The PDK used here is ASAP7 with modified .lib files: the timing, capacitance and power values were changed, while the .lef, .gds and wire RC files are unchanged. All results below are for the modified .lib, and differ from what the original PDK gives.

===== src/rtl/mesh_wormhole_ni_tx_pkg.sv =====
// Shared flit definitions for the mesh node, its virtual channels and the NI packetizers.
package mesh_wormhole_ni_tx_pkg;

  typedef enum logic [1:0] {
    FLIT_EMPTY  = 2'b00,
    FLIT_HEADER = 2'b01,
    FLIT_BODY   = 2'b10,
    FLIT_TAIL   = 2'b11
  } flit_id_e;

  typedef enum logic [1:0] {
    ST_IDLE,
    ST_HDR,
    ST_PAY
  } tx_state_e;

  // Header layout: dst_col in the LSBs, dst_row directly above it, rest zero.
  localparam int unsigned HDR_COL_LSB = 0;

  function automatic int unsigned flit_w(input int unsigned id_w, input int unsigned data_w);
    return id_w + data_w;
  endfunction

  function automatic int unsigned hdr_row_lsb(input int unsigned col_w);
    return HDR_COL_LSB + col_w;
  endfunction

endpackage


===== src/rtl/mesh_wormhole_ni_tx_if.sv =====
// Message-in / flit-out channel bundle of the NI transmit packetizer.
interface mesh_wormhole_ni_tx_if
  import mesh_wormhole_ni_tx_pkg::*;
#(
  parameter int unsigned FLIT_DATA_W   = 8,
  parameter int unsigned FLIT_ID_W     = 2,
  parameter int unsigned ROW_ADDR_W    = 2,
  parameter int unsigned COL_ADDR_W    = 2,
  parameter int unsigned MAX_PAYLOAD_N = 4
);
  localparam int unsigned FLIT_W = flit_w(FLIT_ID_W, FLIT_DATA_W);
  localparam int unsigned LEN_W  = $clog2(MAX_PAYLOAD_N + 1);

  logic [MAX_PAYLOAD_N*FLIT_DATA_W-1:0] msg_data_i;
  logic [LEN_W-1:0]                     msg_len_i;
  logic [ROW_ADDR_W-1:0]                msg_dst_row_i;
  logic [COL_ADDR_W-1:0]                msg_dst_col_i;
  logic                                 msg_vld_i;
  logic                                 msg_rdy_o;
  logic [FLIT_W-1:0]                    out_data_o;
  logic                                 out_vld_o;
  logic                                 out_rdy_i;

  // master: the packetizer; slave: message source plus downstream node.
  modport master (
    input  msg_data_i, msg_len_i, msg_dst_row_i, msg_dst_col_i, msg_vld_i, out_rdy_i,
    output msg_rdy_o, out_data_o, out_vld_o
  );

  modport slave (
    output msg_data_i, msg_len_i, msg_dst_row_i, msg_dst_col_i, msg_vld_i, out_rdy_i,
    input  msg_rdy_o, out_data_o, out_vld_o
  );

endinterface


===== src/rtl/mesh_wormhole_ni_tx.sv =====
// NI transmit packetizer: serializes one captured message into a HEADER/BODY.../TAIL worm.
module mesh_wormhole_ni_tx
  import mesh_wormhole_ni_tx_pkg::*;
#(
  parameter int unsigned FLIT_DATA_W   = 8,
  parameter int unsigned FLIT_ID_W     = 2,
  parameter int unsigned ROW_ADDR_W    = 2,
  parameter int unsigned COL_ADDR_W    = 2,
  parameter int unsigned MAX_PAYLOAD_N = 4,
  parameter int unsigned CNT_W         = 16
) (
  input  logic                  clk_i,
  input  logic                  rst_i,
  mesh_wormhole_ni_tx_if.master bus,
  output logic [CNT_W-1:0]      pkt_cnt_o
);
  localparam int unsigned LEN_W  = $clog2(MAX_PAYLOAD_N + 1);
  localparam int unsigned IDX_W  = (MAX_PAYLOAD_N > 1) ? $clog2(MAX_PAYLOAD_N) : 1;
  localparam int unsigned DATA_W = MAX_PAYLOAD_N * FLIT_DATA_W;

  tx_state_e               state_q, state_d;
  logic [IDX_W-1:0]        idx_q, idx_d;
  logic [IDX_W-1:0]        last_q, last_d;
  logic [DATA_W-1:0]       data_q;
  logic [ROW_ADDR_W-1:0]   row_q;
  logic [COL_ADDR_W-1:0]   col_q;
  logic [CNT_W-1:0]        cnt_q;
  logic                    accept;
  logic                    cnt_inc;
  logic                    is_tail;
  logic [FLIT_DATA_W-1:0]  hdr_data;
  logic [FLIT_DATA_W-1:0]  pay_data;

  // Length is stored as the index of the tail word, with 0 and oversize lengths clamped.
  always_comb begin
    last_d = '0;
    if (bus.msg_len_i == '0)
      last_d = '0;
    else if (bus.msg_len_i > LEN_W'(MAX_PAYLOAD_N))
      last_d = IDX_W'(MAX_PAYLOAD_N - 1);
    else
      last_d = IDX_W'(bus.msg_len_i - 1'b1);
  end

  always_comb begin
    hdr_data = '0;
    hdr_data[HDR_COL_LSB +: COL_ADDR_W]             = col_q;
    hdr_data[hdr_row_lsb(COL_ADDR_W) +: ROW_ADDR_W] = row_q;
  end

  assign pay_data = data_q[idx_q*FLIT_DATA_W +: FLIT_DATA_W];
  assign is_tail  = (idx_q == last_q);

  always_comb begin
    state_d        = state_q;
    idx_d          = idx_q;
    accept         = 1'b0;
    cnt_inc        = 1'b0;
    bus.msg_rdy_o  = 1'b0;
    bus.out_vld_o  = 1'b0;
    bus.out_data_o = '0;
    unique case (state_q)
      ST_IDLE: begin
        bus.msg_rdy_o = 1'b1;
        accept        = bus.msg_vld_i;
        if (accept) state_d = ST_HDR;
      end
      ST_HDR: begin
        bus.out_data_o = {FLIT_ID_W'(FLIT_HEADER), hdr_data};
        bus.out_vld_o  = bus.out_rdy_i;
        if (bus.out_rdy_i) begin
          state_d = ST_PAY;
          idx_d   = '0;
        end
      end
      ST_PAY: begin
        bus.out_data_o = {is_tail ? FLIT_ID_W'(FLIT_TAIL) : FLIT_ID_W'(FLIT_BODY), pay_data};
        bus.out_vld_o  = bus.out_rdy_i;
        if (bus.out_rdy_i) begin
          if (is_tail) begin
            state_d = ST_IDLE;
            cnt_inc = 1'b1;
          end else begin
            idx_d = idx_q + 1'b1;
          end
        end
      end
      default: state_d = ST_IDLE;
    endcase
  end

  always_ff @(posedge clk_i) begin
    if (rst_i) begin
      state_q <= ST_IDLE;
      idx_q   <= '0;
      last_q  <= '0;
      data_q  <= '0;
      row_q   <= '0;
      col_q   <= '0;
      cnt_q   <= '0;
    end else begin
      state_q <= state_d;
      idx_q   <= idx_d;
      if (accept) begin
        data_q <= bus.msg_data_i;
        last_q <= last_d;
        row_q  <= bus.msg_dst_row_i;
        col_q  <= bus.msg_dst_col_i;
      end
      if (cnt_inc) cnt_q <= cnt_q + 1'b1;
    end
  end

  assign pkt_cnt_o = cnt_q;

endmodule


===== src/flat_wrapper.sv =====
// flat-port wrapper written by rule: the top's interface ports become plain ports
module mesh_wormhole_ni_tx_flat import mesh_wormhole_ni_tx_pkg::*;
#(
  parameter int unsigned FLIT_DATA_W   = 8,
  parameter int unsigned FLIT_ID_W     = 2,
  parameter int unsigned ROW_ADDR_W    = 2,
  parameter int unsigned COL_ADDR_W    = 2,
  parameter int unsigned MAX_PAYLOAD_N = 4,
  parameter int unsigned CNT_W         = 16
)
  (clk_i, rst_i, pkt_cnt_o, bus_msg_data_i, bus_msg_len_i, bus_msg_dst_row_i, bus_msg_dst_col_i, bus_msg_vld_i, bus_out_rdy_i, bus_msg_rdy_o, bus_out_data_o, bus_out_vld_o);
  mesh_wormhole_ni_tx_if #(.FLIT_DATA_W(FLIT_DATA_W), .FLIT_ID_W(FLIT_ID_W), .ROW_ADDR_W(ROW_ADDR_W), .COL_ADDR_W(COL_ADDR_W), .MAX_PAYLOAD_N(MAX_PAYLOAD_N)) bus_i ();
  input  logic clk_i;
  input  logic rst_i;
  output logic [CNT_W-1:0] pkt_cnt_o;
  input wire logic [$bits(bus_i.msg_data_i)-1:0] bus_msg_data_i;
  input wire logic [$bits(bus_i.msg_len_i)-1:0] bus_msg_len_i;
  input wire logic [$bits(bus_i.msg_dst_row_i)-1:0] bus_msg_dst_row_i;
  input wire logic [$bits(bus_i.msg_dst_col_i)-1:0] bus_msg_dst_col_i;
  input wire logic [$bits(bus_i.msg_vld_i)-1:0] bus_msg_vld_i;
  input wire logic [$bits(bus_i.out_rdy_i)-1:0] bus_out_rdy_i;
  output wire logic [$bits(bus_i.msg_rdy_o)-1:0] bus_msg_rdy_o;
  output wire logic [$bits(bus_i.out_data_o)-1:0] bus_out_data_o;
  output wire logic [$bits(bus_i.out_vld_o)-1:0] bus_out_vld_o;
  assign bus_i.msg_data_i = bus_msg_data_i;
  assign bus_i.msg_len_i = bus_msg_len_i;
  assign bus_i.msg_dst_row_i = bus_msg_dst_row_i;
  assign bus_i.msg_dst_col_i = bus_msg_dst_col_i;
  assign bus_i.msg_vld_i = bus_msg_vld_i;
  assign bus_i.out_rdy_i = bus_out_rdy_i;
  assign bus_msg_rdy_o = bus_i.msg_rdy_o;
  assign bus_out_data_o = bus_i.out_data_o;
  assign bus_out_vld_o = bus_i.out_vld_o;
  mesh_wormhole_ni_tx #(.FLIT_DATA_W(FLIT_DATA_W), .FLIT_ID_W(FLIT_ID_W), .ROW_ADDR_W(ROW_ADDR_W), .COL_ADDR_W(COL_ADDR_W), .MAX_PAYLOAD_N(MAX_PAYLOAD_N), .CNT_W(CNT_W)) u_core (.clk_i(clk_i), .rst_i(rst_i), .bus(bus_i), .pkt_cnt_o(pkt_cnt_o));
endmodule

===== config.mk =====
export PLATFORM = asap7
export DESIGN_NAME = mesh_wormhole_ni_tx_flat
export DESIGN_NICKNAME = d
export VERILOG_FILES = /design/src/rtl/mesh_wormhole_ni_tx_pkg.sv /design/src/rtl/mesh_wormhole_ni_tx_if.sv /design/src/rtl/mesh_wormhole_ni_tx.sv /design/src/flat_wrapper.sv
export SDC_FILE = /design/constraint.sdc
export NUM_CORES = 1
export LEC_CHECK = 0
export BUFFER_PORTS_ARGS = -buffer_cell BUFx2_ASAP7_75t_R
export CAP_MARGIN = 20
export CORE_UTILIZATION = 56
export CORNER = TC
export DETAILED_ROUTE_END_ITERATION = 6
export PLACE_DENSITY = 0.87
export RECOVER_POWER = 25
export SETUP_SLACK_MARGIN = 30.0
export SKIP_LAST_GASP = 1
export SYNTH_ARGS = -nofsm -noshare
export SYNTH_HDL_FRONTEND = slang
export SYNTH_SLANG_ARGS = --single-unit
export TC_NLDM_LIB_FILES = /design/modified/asap7sc7p5t_AO_RVT_TT_nldm_211120.lib /design/modified/asap7sc7p5t_INVBUF_RVT_TT_nldm_220122.lib /design/modified/asap7sc7p5t_OA_RVT_TT_nldm_211120.lib /design/modified/asap7sc7p5t_SIMPLE_RVT_TT_nldm_211120.lib /design/modified/asap7sc7p5t_SEQ_RVT_TT_nldm_220123.lib

===== constraint.sdc =====
# times in ps, capacitances in fF
create_clock -name clk_i -period 440 [get_ports clk_i]
set_input_delay 0 -clock clk_i [delete_from_list [all_inputs] [get_ports clk_i]]
set_output_delay 0 -clock clk_i [all_outputs]
set_load 2 [all_outputs]

===== asap7_excerpts/config.mk =====
# Excerpt of asap7/config.mk
# The design's config.mk overrides what is set with ?=.
export DONT_USE_CELLS          = *x1p*_ASAP7* *xp*_ASAP7*
export DONT_USE_CELLS          += SDF* ICG*
export MIN_ROUTING_LAYER       ?= M2
export MIN_CLK_ROUTING_LAYER   ?= M4
export MAX_ROUTING_LAYER       ?= M7

===== asap7_excerpts/tech.lef =====
# Excerpt of asap7/lef/asap7_tech_1x_201209.lef
LAYER M1
  TYPE ROUTING ;
  DIRECTION VERTICAL ;
  PITCH 0.036 ;
  WIDTH 0.018 ;
END M1
LAYER M2
  TYPE ROUTING ;
  DIRECTION HORIZONTAL ;
  WIDTH 0.018 ;
  PITCH 0.045 0.036 ;
END M2
LAYER M3
  TYPE ROUTING ;
  DIRECTION VERTICAL ;
  PITCH 0.036 ;
  WIDTH 0.018 ;
END M3
LAYER M4
  TYPE ROUTING ;
  DIRECTION HORIZONTAL ;
  PITCH 0.048 ;
  WIDTH 0.024 ;
END M4
LAYER M5
  TYPE ROUTING ;
  DIRECTION VERTICAL ;
  PITCH 0.048 ;
  WIDTH 0.024 ;
END M5
LAYER M6
  TYPE ROUTING ;
  DIRECTION HORIZONTAL ;
  PITCH 0.064 ;
  WIDTH 0.032 ;
END M6
LAYER M7
  TYPE ROUTING ;
  DIRECTION VERTICAL ;
  PITCH 0.064 ;
  WIDTH 0.032 ;
  TYPE ROUTING ;
  DIRECTION VERTICAL ;
END M7
# Excerpt of asap7/lef/asap7sc7p5t_28_R_1x_220121a.lef
SITE asap7sc7p5t
  CLASS CORE ;
  SIZE 0.054 BY 0.270 ;
END asap7sc7p5t

===== asap7_excerpts/setRC.tcl =====
# Excerpt of asap7/setRC.tcl
# Resistance in kohm and capacitance in fF, per um of wire. Final timing uses extracted values instead.
set_layer_rc -layer M2 -resistance 4.62311E-02 -capacitance 1.84542E-01
set_layer_rc -layer M3 -resistance 3.63251E-02 -capacitance 1.53955E-01
set_layer_rc -layer M4 -resistance 2.03083E-02 -capacitance 1.89434E-01
set_layer_rc -layer M5 -resistance 1.93005E-02 -capacitance 1.71593E-01
set_layer_rc -layer M6 -resistance 1.18619E-02 -capacitance 1.76146E-01
set_layer_rc -layer M7 -resistance 1.25311E-02 -capacitance 1.47030E-01
set_wire_rc -signal -resistance 3.23151E-02 -capacitance 1.73323E-01
set_wire_rc -clock -resistance 5.13971E-02 -capacitance 1.44549E-01

===== asap7_excerpts/modified/cells.lib =====
/* Modified .lib (not the original ASAP7 values) */
/* An excerpt, not the whole library; the values are the modified ones that the flow read. It holds,
   for a selection of cell families, the type with the most total area after synthesis of the first
   run. Some cells of the worst setup path after synthesis of the first run are included. Some of
   that path's arcs have their delay table, with only the index points near the path's slews and
   loads. Where several tables fit an arc's edges, the slowest sets its delay; tables that set no
   delay on this path are left out. Further tables are examples, with their first few index points
   only. All files have the units and conditions of the first. Other cells, attributes and tables
   are omitted. */
/* /design/modified/asap7sc7p5t_AO_RVT_TT_nldm_211120.lib (modified) */
library (asap7sc7p5t_AO_RVT_TT_nldm_211120) {
  delay_model : table_lookup;
  capacitive_load_unit (1,ff);
  leakage_power_unit : "1pW";
  time_unit : "1ps";
  voltage_unit : "1V";
  input_threshold_pct_fall : 50;
  input_threshold_pct_rise : 50;
  nom_voltage : 0.7;
  output_threshold_pct_fall : 50;
  output_threshold_pct_rise : 50;
  slew_lower_threshold_pct_fall : 10;
  slew_lower_threshold_pct_rise : 10;
  slew_upper_threshold_pct_fall : 90;
  slew_upper_threshold_pct_rise : 90;
  lu_table_template (delay_template_7x7_x1) {
    variable_1 : input_net_transition;
    variable_2 : total_output_net_capacitance;
  }
  power_lut_template (power_template_7x7_x1) {
    variable_1 : input_transition_time;
    variable_2 : total_output_net_capacitance;
  }
  cell (AO21x1_ASAP7_75t_R) {
    area : 0.08748;
    leakage_power () {
      value : 160.16;
    }
    pin (Y) {
      direction : output;
      function : "(A1 * A2) + (B)";
      max_capacitance : 46.08;
      timing () {
        related_pin : "A1";
        timing_sense : positive_unate;
        timing_type : combinational;
        cell_rise (delay_template_7x7_x1) {
          index_1 ("5, 10, 20");
          index_2 ("0.72, 1.44, 2.88");
          values ( \
            "27.9353, 33.4183, 43.3814", \
            "29.7915, 35.2718, 45.2259", \
            "33.2012, 38.6873, 48.6616" \
          );
        }
      }
      internal_power () {
        related_pin : "B";
        when : "(!A1 * !A2)";
        rise_power (power_template_7x7_x1) {
          index_1 ("5, 10");
          index_2 ("0.72, 1.44");
          values ( \
            "0.0788362, 0.0819983", \
            "0.0755914, 0.0785749" \
          );
        }
      }
    }
    pin (A1) {
      direction : input;
      capacitance : 0.606067;
    }
    pin (A2) {
      direction : input;
      capacitance : 0.621322;
    }
    pin (B) {
      direction : input;
      capacitance : 0.622103;
    }
  }
}
/* /design/modified/asap7sc7p5t_INVBUF_RVT_TT_nldm_220122.lib (modified) */
library (asap7sc7p5t_INVBUF_RVT_TT_nldm_211120) {
  lu_table_template (delay_template_7x7_x1) {
    variable_1 : input_net_transition;
    variable_2 : total_output_net_capacitance;
  }
  cell (BUFx2_ASAP7_75t_R) {
    area : 0.0729;
    leakage_power () {
      value : 128.24;
    }
    pin (Y) {
      direction : output;
      function : "A";
      max_capacitance : 92.16;
    }
    pin (A) {
      direction : input;
      capacitance : 0.470166;
    }
  }
  cell (BUFx6f_ASAP7_75t_R) {
    area : 0.1458;
    pin (Y) {
      direction : output;
      function : "A";
      max_capacitance : 184.32;
      timing () {
        related_pin : "A";
        timing_sense : positive_unate;
        timing_type : combinational;
        cell_fall (delay_template_7x7_x1) {
          index_1 ("10, 20, 40");
          index_2 ("5.76, 11.52");
          values ( \
            "36.4832, 43.3776", \
            "42.9664, 49.8615", \
            "54.1722, 61.3068" \
          );
        }
      }
    }
    pin (A) {
      direction : input;
      capacitance : 1.05853;
    }
  }
  cell (INVx1_ASAP7_75t_R) {
    area : 0.04374;
    leakage_power () {
      value : 43.485;
    }
    pin (Y) {
      direction : output;
      function : "!A";
      max_capacitance : 46.08;
      timing () {
        related_pin : "A";
        timing_sense : negative_unate;
        timing_type : combinational;
        cell_rise (delay_template_7x7_x1) {
          index_1 ("5, 10, 20");
          index_2 ("0.72, 1.44");
          values ( \
            "11.3968, 16.2381", \
            "14.3539, 19.1662", \
            "19.1288, 25.1932" \
          );
        }
      }
    }
    pin (A) {
      direction : input;
      capacitance : 0.669522;
    }
  }
}
/* /design/modified/asap7sc7p5t_OA_RVT_TT_nldm_211120.lib (modified) */
library (asap7sc7p5t_OA_RVT_TT_nldm_211120) {
  lu_table_template (delay_template_7x7_x1) {
    variable_1 : input_net_transition;
    variable_2 : total_output_net_capacitance;
  }
  power_lut_template (power_template_7x7_x1) {
    variable_1 : input_transition_time;
    variable_2 : total_output_net_capacitance;
  }
  cell (OA211x2_ASAP7_75t_R) {
    area : 0.11664;
    leakage_power () {
      value : 183.797;
    }
    pin (Y) {
      direction : output;
      function : "(A1 * B * C) + (A2 * B * C)";
      max_capacitance : 92.16;
      timing () {
        related_pin : "B";
        timing_sense : positive_unate;
        timing_type : combinational;
        when : "(A1 * !A2 * C)";
        cell_rise (delay_template_7x7_x1) {
          index_1 ("20, 40, 80");
          index_2 ("1.44, 2.88");
          values ( \
            "50.4098, 57.2408", \
            "58.2041, 64.9092", \
            "69.1786, 76.2236" \
          );
        }
      }
      internal_power () {
        related_pin : "C";
        when : "(!A1 * A2 * B)";
        rise_power (power_template_7x7_x1) {
          index_1 ("5, 10, 20");
          index_2 ("1.44, 2.88");
          values ( \
            "0.12954, 0.133795", \
            "0.128183, 0.132534", \
            "0.127217, 0.131234" \
          );
        }
      }
    }
    pin (A1) {
      direction : input;
      capacitance : 0.497854;
    }
    pin (A2) {
      direction : input;
      capacitance : 0.527246;
    }
    pin (B) {
      direction : input;
      capacitance : 0.401688;
    }
    pin (C) {
      direction : input;
      capacitance : 0.412543;
    }
  }
}
/* /design/modified/asap7sc7p5t_SIMPLE_RVT_TT_nldm_211120.lib (modified) */
library (asap7sc7p5t_SIMPLE_RVT_TT_nldm_211120) {
  lu_table_template (delay_template_7x7_x1) {
    variable_1 : input_net_transition;
    variable_2 : total_output_net_capacitance;
  }
  cell (AND2x2_ASAP7_75t_R) {
    area : 0.08748;
    leakage_power () {
      value : 269.615;
    }
    pin (Y) {
      direction : output;
      function : "(A * B)";
      max_capacitance : 92.16;
      timing () {
        related_pin : "A";
        timing_sense : positive_unate;
        timing_type : combinational;
        cell_rise (delay_template_7x7_x1) {
          index_1 ("5, 10, 20");
          index_2 ("1.44, 2.88");
          values ( \
            "29.6286, 35.0921", \
            "31.4755, 36.9225", \
            "34.9955, 40.4331" \
          );
        }
      }
    }
    pin (A) {
      direction : input;
      capacitance : 0.579991;
    }
    pin (B) {
      direction : input;
      capacitance : 0.631586;
    }
  }
  cell (NAND2x1_ASAP7_75t_R) {
    area : 0.08748;
    leakage_power () {
      value : 137.766;
    }
    pin (Y) {
      direction : output;
      function : "(!A) + (!B)";
      max_capacitance : 46.08;
      timing () {
        related_pin : "A";
        timing_sense : negative_unate;
        timing_type : combinational;
        cell_rise (delay_template_7x7_x1) {
          index_1 ("5, 10, 20");
          index_2 ("0.72, 1.44");
          values ( \
            "16.6034, 21.3461", \
            "19.348, 24.2464", \
            "25.2011, 30.0072" \
          );
        }
      }
    }
    pin (A) {
      direction : input;
      capacitance : 1.16842;
    }
    pin (B) {
      direction : input;
      capacitance : 1.16859;
    }
  }
  cell (NOR2x1_ASAP7_75t_R) {
    area : 0.08748;
    leakage_power () {
      value : 112.426;
    }
    pin (Y) {
      direction : output;
      function : "(!A * !B)";
      max_capacitance : 46.08;
      timing () {
        related_pin : "A";
        timing_sense : negative_unate;
        timing_type : combinational;
        cell_rise (delay_template_7x7_x1) {
          index_1 ("5, 10");
          index_2 ("0.72, 1.44, 2.88");
          values ( \
            "13.7693, 17.9317, 26.1318", \
            "16, 20.1953, 28.438" \
          );
        }
      }
    }
    pin (A) {
      direction : input;
      capacitance : 1.15156;
    }
    pin (B) {
      direction : input;
      capacitance : 1.16976;
    }
  }
  cell (OR4x1_ASAP7_75t_R) {
    area : 0.10206;
    leakage_power () {
      value : 87.9386;
    }
    pin (Y) {
      direction : output;
      function : "(A) + (B) + (C) + (D)";
      max_capacitance : 46.08;
    }
    pin (A) {
      direction : input;
      capacitance : 0.649831;
    }
    pin (B) {
      direction : input;
      capacitance : 0.601522;
    }
    pin (C) {
      direction : input;
      capacitance : 0.597077;
    }
    pin (D) {
      direction : input;
      capacitance : 0.618283;
    }
  }
  cell (OR5x1_ASAP7_75t_R) {
    area : 0.11664;
    pin (Y) {
      direction : output;
      function : "(A) + (B) + (C) + (D) + (E)";
      max_capacitance : 46.08;
      timing () {
        related_pin : "D";
        timing_sense : positive_unate;
        timing_type : combinational;
        cell_fall (delay_template_7x7_x1) {
          index_1 ("5, 10, 20");
          index_2 ("1.44, 2.88");
          values ( \
            "75.2936, 86.438", \
            "77.0655, 88.164", \
            "80.1301, 91.2668" \
          );
        }
      }
    }
    pin (A) {
      direction : input;
      capacitance : 0.56316;
    }
    pin (B) {
      direction : input;
      capacitance : 0.511937;
    }
    pin (C) {
      direction : input;
      capacitance : 0.510127;
    }
    pin (D) {
      direction : input;
      capacitance : 0.510813;
    }
    pin (E) {
      direction : input;
      capacitance : 0.551479;
    }
  }
  cell (XNOR2x2_ASAP7_75t_R) {
    area : 0.16038;
    leakage_power () {
      value : 413.94;
    }
    pin (Y) {
      direction : output;
      function : "(A * B) + (!A * !B)";
      max_capacitance : 92.16;
    }
    pin (A) {
      direction : input;
      capacitance : 1.29363;
    }
    pin (B) {
      direction : input;
      capacitance : 1.25066;
    }
  }
  cell (XOR2x2_ASAP7_75t_R) {
    area : 0.16038;
    pin (Y) {
      direction : output;
      function : "(A * !B) + (!A * B)";
      max_capacitance : 92.16;
      timing () {
        related_pin : "A";
        timing_sense : positive_unate;
        timing_type : combinational;
        when : "!B";
        cell_fall (delay_template_7x7_x1) {
          index_1 ("10, 20, 40");
          index_2 ("1.44, 2.88");
          values ( \
            "42.1728, 47.7172", \
            "47.0672, 52.5947", \
            "57.0525, 62.5831" \
          );
        }
      }
    }
    pin (A) {
      direction : input;
      capacitance : 1.22471;
    }
    pin (B) {
      direction : input;
      capacitance : 1.2928;
    }
  }
}
/* /design/modified/asap7sc7p5t_SEQ_RVT_TT_nldm_220123.lib (modified) */
library (asap7sc7p5t_SEQ_RVT_TT_nldm_220123) {
  lu_table_template (delay_template_7x7) {
    variable_1 : input_net_transition;
    variable_2 : total_output_net_capacitance;
  }
  power_lut_template (passive_power_template_7x1) {
    variable_1 : input_transition_time;
  }
  cell (DFFHQNx1_ASAP7_75t_R) {
    area : 0.2916;
    leakage_power () {
      value : 296.361;
    }
    pin (QN) {
      direction : output;
      function : "IQN";
      max_capacitance : 46.08;
      timing () {
        related_pin : "CLK";
        timing_sense : non_unate;
        timing_type : rising_edge;
        cell_fall (delay_template_7x7) {
          index_1 ("5, 10");
          index_2 ("0.72, 1.44, 2.88");
          values ( \
            "49.9362, 55.692, 64.8394", \
            "51.8488, 57.6032, 66.7514" \
          );
        }
      }
    }
    pin (CLK) {
      direction : input;
      capacitance : 0.583925;
      internal_power () {
        when : "(!D * !QN)";
        fall_power (passive_power_template_7x1) {
          index_1 ("5, 10");
          values ( \
            "0.510715, 0.50766" \
          );
        }
      }
    }
    pin (D) {
      direction : input;
      capacitance : 0.687351;
    }
    ff (IQN,IQNN) {
      clocked_on : "CLK";
      next_state : "!D";
    }
  }
}

# results with the modified .lib
# ---- Word level (Yosys, flattened, before mapping)
# Cells that the tools add are included.
dict set report word_totals {
  register_bits 58
  in_bits 43
  out_inout_bits 28
  word_cells 45
}
dict set report op_classes {
  n_addsub 3
  order_cmp 1
  eq_ne 8
  shifts 1
  muxes 19
  reduce_logical 6
}
# operator n
set op_table {}
lappend op_table {{$shiftx 32x6->8} 1}
lappend op_table {{$pmux 10 s2} 1}
lappend op_table {{$mux 2} 9}
lappend op_table {{$add 16x1->16 const B} 1}
lappend op_table {{$ne 2x2->1 const B} 4}
lappend op_table {{$reduce_and 4->1} 2}
lappend op_table {{$mux 1} 7}
lappend op_table {{$pmux 2 s3} 1}
lappend op_table {{$pmux 2 s2} 1}
lappend op_table {{$gt 3x3->1 const B} 1}
lappend op_table {{$logic_not 3->1} 1}
lappend op_table {{$add 2x1->2 const B} 1}
lappend op_table {{$eq 2x1->1 const B} 1}
lappend op_table {{$eq 2x2->1} 1}
lappend op_table {{$eq 2x2->1 const B} 1}
lappend op_table {{$logic_not 2->1} 1}
lappend op_table {{$ne 2x1->1 const B} 1}
lappend op_table {{$reduce_bool 2->1} 1}
lappend op_table {{$reduce_or 2->1} 1}
lappend op_table {{$sub 2x1->2 const B} 1}

# ---- Logic depth before layout (Yosys ltp)
# Gate-level depths: netlist of the first run.
dict set report logic_depth {
  depth_word 4
  depth_mapped 7
  mapped_depth_nobuf 5
}

# ---- Worst setup path after synthesis of the first run
# OpenSTA, ideal clock, no wires.
dict set report synth_path {
  path_kind {register to register}
  startpoint {register u_core.idx_q[0]}
  endpoint {register u_core.cnt_q[2] (netlist: u_core.pkt_cnt_o[2])}
  setup_time_ps 23.8
  arrival_ps 377.9
  required_ps 416.2
  setup_slack_ps 38.3
  stages_incl_launch_ff 7
  n_path_buf 2
  synth_period_minus_slack_ps 401.7
  cell_sequence {DFFHQNx1 > BUFx6f > XOR2x2 > OR5x1 > BUFx3 > OAI21x1 > OA211x2}
}
dict set report synth_between {
  elab_chain_len 4
}
# element line
set synth_lines {}
lappend synth_lines {{start, declared} mesh_wormhole_ni_tx.sv:22} ;# logic [IDX_W-1:0] idx_q, idx_d;
lappend synth_lines {{start signal, assigned} mesh_wormhole_ni_tx.sv:103} ;# idx_q <= idx_d;
lappend synth_lines {{$eq 2x2->1} mesh_wormhole_ni_tx.sv:52} ;# assign is_tail = (idx_q == last_q);
lappend synth_lines {{$mux 1} mesh_wormhole_ni_tx.sv:80} ;# if (is_tail) begin
lappend synth_lines {{$mux 1} mesh_wormhole_ni_tx.sv:79} ;# if (bus.out_rdy_i) begin
lappend synth_lines {{$mux 1} mesh_wormhole_ni_tx.sv:62} ;# unique case (state_q)
lappend synth_lines {{end signal, assigned} mesh_wormhole_ni_tx.sv:110} ;# if (cnt_inc) cnt_q <= cnt_q + 1'b1;
lappend synth_lines {{end, declared} mesh_wormhole_ni_tx.sv:27} ;# logic [CNT_W-1:0] cnt_q;
# No other way between the ends.
# A chain may end at the register's enable or synchronous reset.

# ---- Worst setup path after layout of the first run
dict set report layout_path {
  startpoint {register u_core.idx_q[0]}
  endpoint {output bus_out_data_o[3]}
}
dict set report layout_between {
  elab_chain_len 2
}
# element line
set layout_lines {}
lappend layout_lines {{$shiftx 32x6->8} mesh_wormhole_ni_tx.sv:51} ;# assign pay_data = data_q[idx_q*FLIT_DATA_W +: FLIT_DATA_W];
lappend layout_lines {{$pmux 10 s2} mesh_wormhole_ni_tx.sv:62}
lappend layout_lines {{end, declared} flat_wrapper.sv:23} ;# output wire logic [$bits(bus_i.out_data_o)-1:0] bus_out_data_o;
# No other way between the ends.

# ---- Cells and area after synthesis of the first run, for the excerpt's cell types
# cell n area_um2
set synth_cell_usage {}
lappend synth_cell_usage {DFFHQNx1 58 16.913}
lappend synth_cell_usage {OA211x2 58 6.765}
lappend synth_cell_usage {AO21x1 39 3.412}
lappend synth_cell_usage {NAND2x1 34 2.974}
lappend synth_cell_usage {INVx1 45 1.968}
lappend synth_cell_usage {BUFx2 22 1.604}
lappend synth_cell_usage {OR4x1 9 0.919}
lappend synth_cell_usage {NOR2x1 10 0.875}
lappend synth_cell_usage {AND2x2 7 0.612}
lappend synth_cell_usage {XNOR2x2 3 0.481}
lappend synth_cell_usage {BUFx6f 3 0.437}
lappend synth_cell_usage {OR5x1 3 0.350}
lappend synth_cell_usage {XOR2x2 2 0.321}
lappend synth_cell_usage {{types not in the excerpt (15)} 52 6.094}
lappend synth_cell_usage {{all cells} 345 43.725}

# ---- Cell delays on the worst setup path before layout of the first run
# OpenSTA, ideal clock, no wires.
dict set report synth_path_start {
  path_kind {register to register}
  launch_clk_at_ps 0.0
}
# cell arc edges input_slew_ps load_fF arc_delay_ps
set synth_path_arcs {}
lappend synth_path_arcs {DFFHQNx1 {CLK -> QN} {rise -> fall} 0.0 1.06 50.7}
lappend synth_path_arcs {BUFx6f {A -> Y} {fall -> fall} 23.8 9.28 49.4}
lappend synth_path_arcs {XOR2x2 {A -> Y} {fall -> fall} 28.3 0.51 47.7}
lappend synth_path_arcs {OR5x1 {D -> Y} {fall -> fall} 14.2 1.61 79.7}
lappend synth_path_arcs {BUFx3 {A -> Y} {fall -> fall} 35.3 9.16 67.4}
lappend synth_path_arcs {OAI21x1 {A1 -> Y} {fall -> rise} 46.3 0.40 30.7}
lappend synth_path_arcs {OA211x2 {B -> Y} {rise -> rise} 34.1 0.69 52.4}
dict set report synth_path_end {
  arrival_ps 377.9
  required_ps 416.2
  setup_slack_ps 38.3
}

# results with the modified .lib
==> impl_metrics.toml, run 1 <==
[outcome]
status = "complete, but fails checks"
failed_checks = "negative setup slack"

[grt]
grt.total_usage_pct = 11.7
grt_pass1_vias = 3910
grt_pass1_wl_um = 1810
grt_max_degree = 44
grt_overflow = 0

[floorplanning]
rows = 32
die_x_um = 10.8
start_util_pct = 57.5
die_h_um = 10.8
core_sq_um = 76.0
die_area_sq_um = 117
boundaryPins = 71

[route]
drtPass1Iterations = 4
drt_wl_total_um = 1330
wl_per_cell_um = 2.15
vias_per_cell = 7.00
drt-initial-drc-count = 154
via_count = 4319
drc_errors = 0
drtAntennaViolNets = 0

[power_and_ir_drop]
p_per_area_nw_per_um2 = 5270
ir_worst_vdd_v = 0.00174
p_leak_nw = 70.2

[clocking]
htree_levels = 3
cts_tree = "built"
clkSinkCount = 58
cts_buffers = 9
clk_pin_slew_ps = 69
clkLatencyLatePin_ps = 129
cts.path.max_buffers = 2
root_buffer = "BUFx2"

[layout]
nets = 592
regArea_sq_um = 16.9
final_core_utilization_pct = 82.9
final_cell_mix = "190 x BUFx2, 58 x OA211x2, 57 x DFFHQNx1, 41 x INVx1, 39 x AO21x1"
synthToLayoutAreaGrowth_pct = 44.2
num_antenna_cells = 0
layout_commonest_cell = "BUFx2"
fillCellCount = 288
multi_input_area_sq_um = 22.9
layoutNonFillerInstCount = 617
drive_gt1_share_pct = 60.2

[synth]
yosysWarnings = 1
synth_top_area_share_pct = 38.7
ys_ff_latch = 58
syn_nets = 388
synthFlopType = "DFFHQNx1"
yosysTopAreaCell = "DFFHQNx1"
syn_avg_cell_area_sq_um = 0.127
synth_cell_type_count = 28
synth_seq_area_share_pct = 38.7
postSynthCellCount = 345
synthTopCellsByArea = "DFFHQNx1 39%, OA211x2 15%, AO21x1 7.8%, NAND2x1 6.8%, INVx1 4.5%"
async_flop_share_pct = 0
synth_area_sq_um = 43.7

[timing]
tightest_slew_ps = 128
max_slew_margin_pct = 60.1
hold_viol = 0
hold_ws_ps = 0.711
finalMaxSlewViolations = 0
final.setup.worst_slack_ps = -55.4
finalSetupViolCount = 22
fin_worst_skew_ps = 11.8
period_share_pct = 113
max_freq_ghz = 2.02
period_minus_slack_ps = 495
rsz0062_at_grt = "true"

[setup_path]
reg2reg_from = "u_core.idx_q[0]"
r2r_slack_ps = -50
crit_path_end_kind = "output pin"
crit_end = "bus_out_data_o[3]"
start_kind = "register"
r2r_cells = 6
worstPathMaxFanout = 6
worstPathRequired_ps = 440
critPathArrivalTime_ps = 495
crit_type = "reg2out"
crit_start = "u_core.idx_q[0]"
reg2reg_to = "u_core.pkt_cnt_o[14]"

[placed_design]
dp_hpwl_um = 655
place_congestion = 0.539
port-buffer-count = 70
numPlacedInstances = 461

[worst_hold_path]
hold_path.class = "in2reg"

[job]
maxCapViolCount = 0
==> worst max-delay path: stages, from the launching register on <==
cell and delay, ps:
DFFHQNx2 99, BUFx12f 52, NAND2x1 19, OA211x2 66
AO21x1 41, AO22x1 47, BUFx3 43
==> where the power goes <==
group          internal [W]  switching, W
combinational     0.0000391     0.0000424
clock             0.0000199     0.0000728
sequential         0.000150    0.00000812
==> worst min-delay path by stage <==
| stage | startpoint | endpoint | slack, ps | depth (start not counted) |
|---|---|---|---|---|
| 2_1_floorplan | bus_out_rdy_i | bus_out_vld_o | 26 | 1 |
| 3_3_place_gp | rst_i | u_core.state_q[1] | 56 | 2 |
| 3_5_place_dp | rst_i | u_core.state_q[1] | 56 | 2 |
| 4_1_cts | bus_msg_data_i[24] | u_core.data_q[24] | -6 | 4 |
| 5_1_grt | bus_msg_len_i[0] | u_core.last_q[1] | -2 | 4 |
| 6_report | bus_msg_len_i[0] | u_core.last_q[1] | 0.7 | 4 |
==> registers in the layout (all words and copies together), names as in the netlist <==
| register | flops |
|---|---|
| u_core.col_q | 2 |
| u_core.data_q | 32 |
| u_core.idx_q | 2 |
| u_core.last_q | 2 |
| u_core.pkt_cnt_o | 16 |
| u_core.row_q | 2 |
| u_core.state_q | 2 |
==> synth_stat cells, types with 4 or more instances <==
| master | count |
|---|---|
| OR2x2 | 4 |
| AND2x2 | 7 |
| OA21x2 | 11 |
| BUFx2 | 22 |
| OAI21x1 | 4 |
| OR4x1 | 9 |
| INVx1 | 45 |
| AND3x1 | 5 |
| NOR2x1 | 10 |
| OA211x2 | 58 |
| AO22x1 | 4 |
| DFFHQNx1 | 58 |
| NAND2x1 | 34 |
| AO21x1 | 39 |
| OR3x1 | 7 |
==> kinds of logic (layout without fill, tap and decap cells) <==
logic type	Yosys count	count (layout)	share of synthesized area, %
buffers and inverters	73	280	9.77
AO/OA/AOI/OAI	122	122	30.9
flip-flops	58	58	38.7
XOR/XNOR	5	5	1.83
AND/OR/NAND/NOR	87	88	18.8
==> area by class of cell <==
cell class,instances,share of cell area (%)
repair inverters,1,0.0694
well taps,64,2.96
inverters,45,3.31
clock inverters,6,0.786
clock buffers,9,1.04
flip-flops and latches,58,26.8
multi-input cells,215,36.3
repair buffers,219,28.7
==> repair_timing <==
item | 4_1_cts | 5_1_grt
gates cloned | 4 | 7
resized for setup | 28 | 21
setup buffers | 6 | 4
hold buffers | 101 | 19
hold endpoints to repair | 47 | 19
endpoints found under the setup margin | 12 | 46
pin swaps | 4 | 5
==> stage by stage <==
step / setup slack (ps) / cell area, sq um / TNS [ps] / power, W
final: -55.4 / 63.1 / -754 / 0.000332
after global routing: -75.4 / 63.1 / -933 / 0.000339
after CTS: -49.1 / 59.8 / -416 / 0.000316
after detailed placement: 22.8 / 49.5 / 0 / 0.000219
after global placement: 35.6 / 49.5 / 0 / 0.000218
after floorplan: 38.3 / 43.7 / 0 / 0.000208
==> per-layer routing <==
| metal | up-vias | global-route usage, % | part of all wire, % | routed length, um |
|---|---|---|---|---|
| M1 | 1624 | - | - | - |
| M2 | 2203 | 23.2 | 31 | 415 |
| M3 | 405 | 25.9 | 53 | 698 |
| M4 | 87 | 2.81 | 10 | 134 |
| M5 | 0 | 4.65 | 5.8 | 77 |
| M6 | 0 | 0 | 0 | 0 |
| M7 | - | 0 | 0 | 0 |
Power figures use the tool's default switching activity.
==> run 2, diff against run 1 <==
--- a/config.mk
+++ b/config.mk
@@ -5,12 +5,12 @@
 export SDC_FILE = /design/constraint.sdc
 export NUM_CORES = 1
 export LEC_CHECK = 0
-export BUFFER_PORTS_ARGS = -buffer_cell BUFx2_ASAP7_75t_R
 export CAP_MARGIN = 20
-export CORE_UTILIZATION = 56
+export CORE_UTILIZATION = 65
 export CORNER = TC
 export DETAILED_ROUTE_END_ITERATION = 6
-export PLACE_DENSITY = 0.87
+export DONT_BUFFER_PORTS = 1
+export PLACE_DENSITY = 0.89
 export RECOVER_POWER = 25
 export SETUP_SLACK_MARGIN = 30.0
 export SKIP_LAST_GASP = 1
==> constraint.sdc (replaced) <==
# times in ps, capacitances in fF
create_clock -name clk_i -period 610 [get_ports clk_i]
set_input_delay 0 -clock clk_i [delete_from_list [all_inputs] [get_ports clk_i]]
set_output_delay 0 -clock clk_i [all_outputs]
set_load 2 [all_outputs]
# results with the modified .lib
==> run 2 against run 1 <==
Net effect: the run now ends clean; count of clock-buffer cells in the layout stayed put; utilization is 2.6 points higher; critical path type unchanged; final cell count is 9.9% lower; combinational power is 35% lower; largest cell class unchanged; worst hold slack better by 3.5 ps; critical endpoint is now bus_out_data_o[0].
==> impl_metrics.toml, run 2 (synthesized netlist as in run 1, its figures left out) <==
[job]
maxCapViolCount = 0

[grt]
grt.total_usage_pct = 12.2
grt_overflow = 0
grt_max_degree = 58
grt_pass1_wl_um = 1590
grt_pass1_vias = 3445

[placed_design]
place_area_sq_um = 43.4
dp_hpwl_um = 574
place_congestion = 0.554
port-buffer-count = 0

[timing]
max_slew_margin_pct = 5.76
hold_viol = 0
max_freq_ghz = 1.75
finalMaxSlewViolations = 0
finalSetupViolCount = 0
tightest_slew_ps = 302
setup-tns-final_ps = 0
period_minus_slack_ps = 571
rsz0062_at_grt = "false"
fin_worst_skew_ps = 11.8
period_share_pct = 93.6

[floorplanning]
die_x_um = 10.2
boundaryPins = 71
core_sq_um = 66.0
die_area_sq_um = 104
start_util_pct = 66.2
die_h_um = 10.2
rows = 30

[setup_path]
reg2reg_to = "u_core.data_q[6]"
start_kind = "register"
critPathArrivalTime_ps = 571
reg2reg_from = "u_core.state_q[0]"
crit_type = "reg2out"
worstPathRequired_ps = 610
max_stage_delay_ps = 122
worstPathMaxFanout = 35
crit_family = "compound AO/OA/AOI/OAI gates"
r2r_cells = 6
crit_buf_inv = 1
slowest_stage = "BUFx3"
crit_path_end_kind = "output pin"
path_cells = "BUFx3, NAND2x1, OA211x2, AO21x1, AO22x1"
r2r_slack_ps = 56

[clocking]
root_buffer = "BUFx2"
cts_buffers = 9
clkSinkCount = 58
ctsResizeCount = 0
clk_pin_slew_ps = 79
cts_tree = "built"
clkLatencyLatePin_ps = 131
htree_levels = 3
cts.path.max_buffers = 2

[layout]
layout_commonest_cell = "BUFx2"
regMostFlops = "u_core.data_q"
num_antenna_cells = 0
synthToLayoutAreaGrowth_pct = 29.2
final_cell_mix = "170 x BUFx2, 58 x OA211x2, 57 x DFFHQNx1, 44 x INVx1, 39 x AO21x1"
drive_gt1_share_pct = 54.4
fillCellCount = 221
final_cell_area_sq_um = 56.5
nets = 534
largest_register_ffs = 32

[route]
via_count = 4007
wl_m2_um = 357
drc_errors = 0
drt_wl_total_um = 1180
wl_per_cell_um = 2.12
vias_per_cell = 7.21
wl_m3_um = 614
drtPass1Iterations = 4
drtAntennaViolNets = 0
wl_m4_um = 149
drt-initial-drc-count = 137

[outcome]
status = "finished clean"

[worst_hold_path]
min_to = "u_core.pkt_cnt_o[14]"
hold_start = "rst_i"
hold_path.class = "in2reg"
min_delay_path_depth = 5

[power_and_ir_drop]
ir_worst_vdd_v = 0.00143
p_per_area_nw_per_um2 = 4270
p_leak_nw = 57.5
==> run 2: cell types whose count changed in the layout (fill, tap and decap cells not counted), sizes merged <==
| cell | previous run | this run |
|---|---|---|
| CKINVDC | 0 | 1 |
| INV | 52 | 51 |
| AND5 | 5 | 4 |
| BUF | 228 | 172 |
==> run 2: timing repair <==
| item | CTS | global route |
|---|---|---|
| setup buffers | 0 | 0 |
| hold buffers | 102 | 59 |
| hold endpoints to repair | 52 | 30 |
==> run 2: how the worst max path moves through the flow <==
| stage | start | endpoint | cells past startpoint |
|---|---|---|---|
| 3_3_place_gp | u_core.idx_q[1] | u_core.pkt_cnt_o[11] | 4 |
| 5_1_grt | u_core.idx_q[0] | bus_out_data_o[0] | 5 |
| 3_5_place_dp | u_core.idx_q[1] | u_core.pkt_cnt_o[11] | 4 |
| 6_report | u_core.idx_q[0] | bus_out_data_o[0] | 5 |
| 2_1_floorplan | u_core.idx_q[0] | u_core.pkt_cnt_o[2] | 6 |
| 4_1_cts | u_core.idx_q[0] | bus_out_data_o[0] | 5 |
==> run 2: layer usage <==
layer	track usage, %	share of wire, %
M4	4.97	13
M7	0	0
M5	3.42	5.1
M6	0	0
M3	26.1	52
M2	24.9	30
==> run 2: cell type report <==
type                       count  area [sq um]  area share (%)
sequential                    58          16.9            30.0
tap                           60          1.75            3.10
multi-input combinational    214          22.4            39.6
timing repair buffer         163          12.0            21.2
clock inverter                 7         0.831            1.47
clock buffer                   9         0.656            1.16
inverter                      45          1.98            3.51
==> run 2: tightest hold or removal path, stage by stage <==
cell and delay, ps:
BUFx2 24, BUFx2 36, BUFx2 49, OR2x2 40, OAI21x1 16
==> run 2: where the power goes <==
part	switching, W	total [W]	internal (W)
registers	0.00000582	0.000114	0.000108
clock network	0.0000581	0.0000741	0.0000160
logic	0.0000276	0.0000529	0.0000252
==> run 2: per-stage QoR <==
stage / hold slack (ps) / total power (W) / setup slack [ps] / cells / util, %
finish: 4.23 / 0.000241 / 39.0 / 556 / 85.5
global route: 0.441 / 0.000245 / 28.3 / 556 / 85.5
CTS: -39.7 / 0.000229 / 58.5 / 497 / 79.3
detailed placement: -0.871 / 0.000152 / 110 / 379 / 65.8
global placement: -0.818 / 0.000151 / 117 / 379 / 65.8
floorplan: 25.7 / 0.000150 / 208 / 345 / -
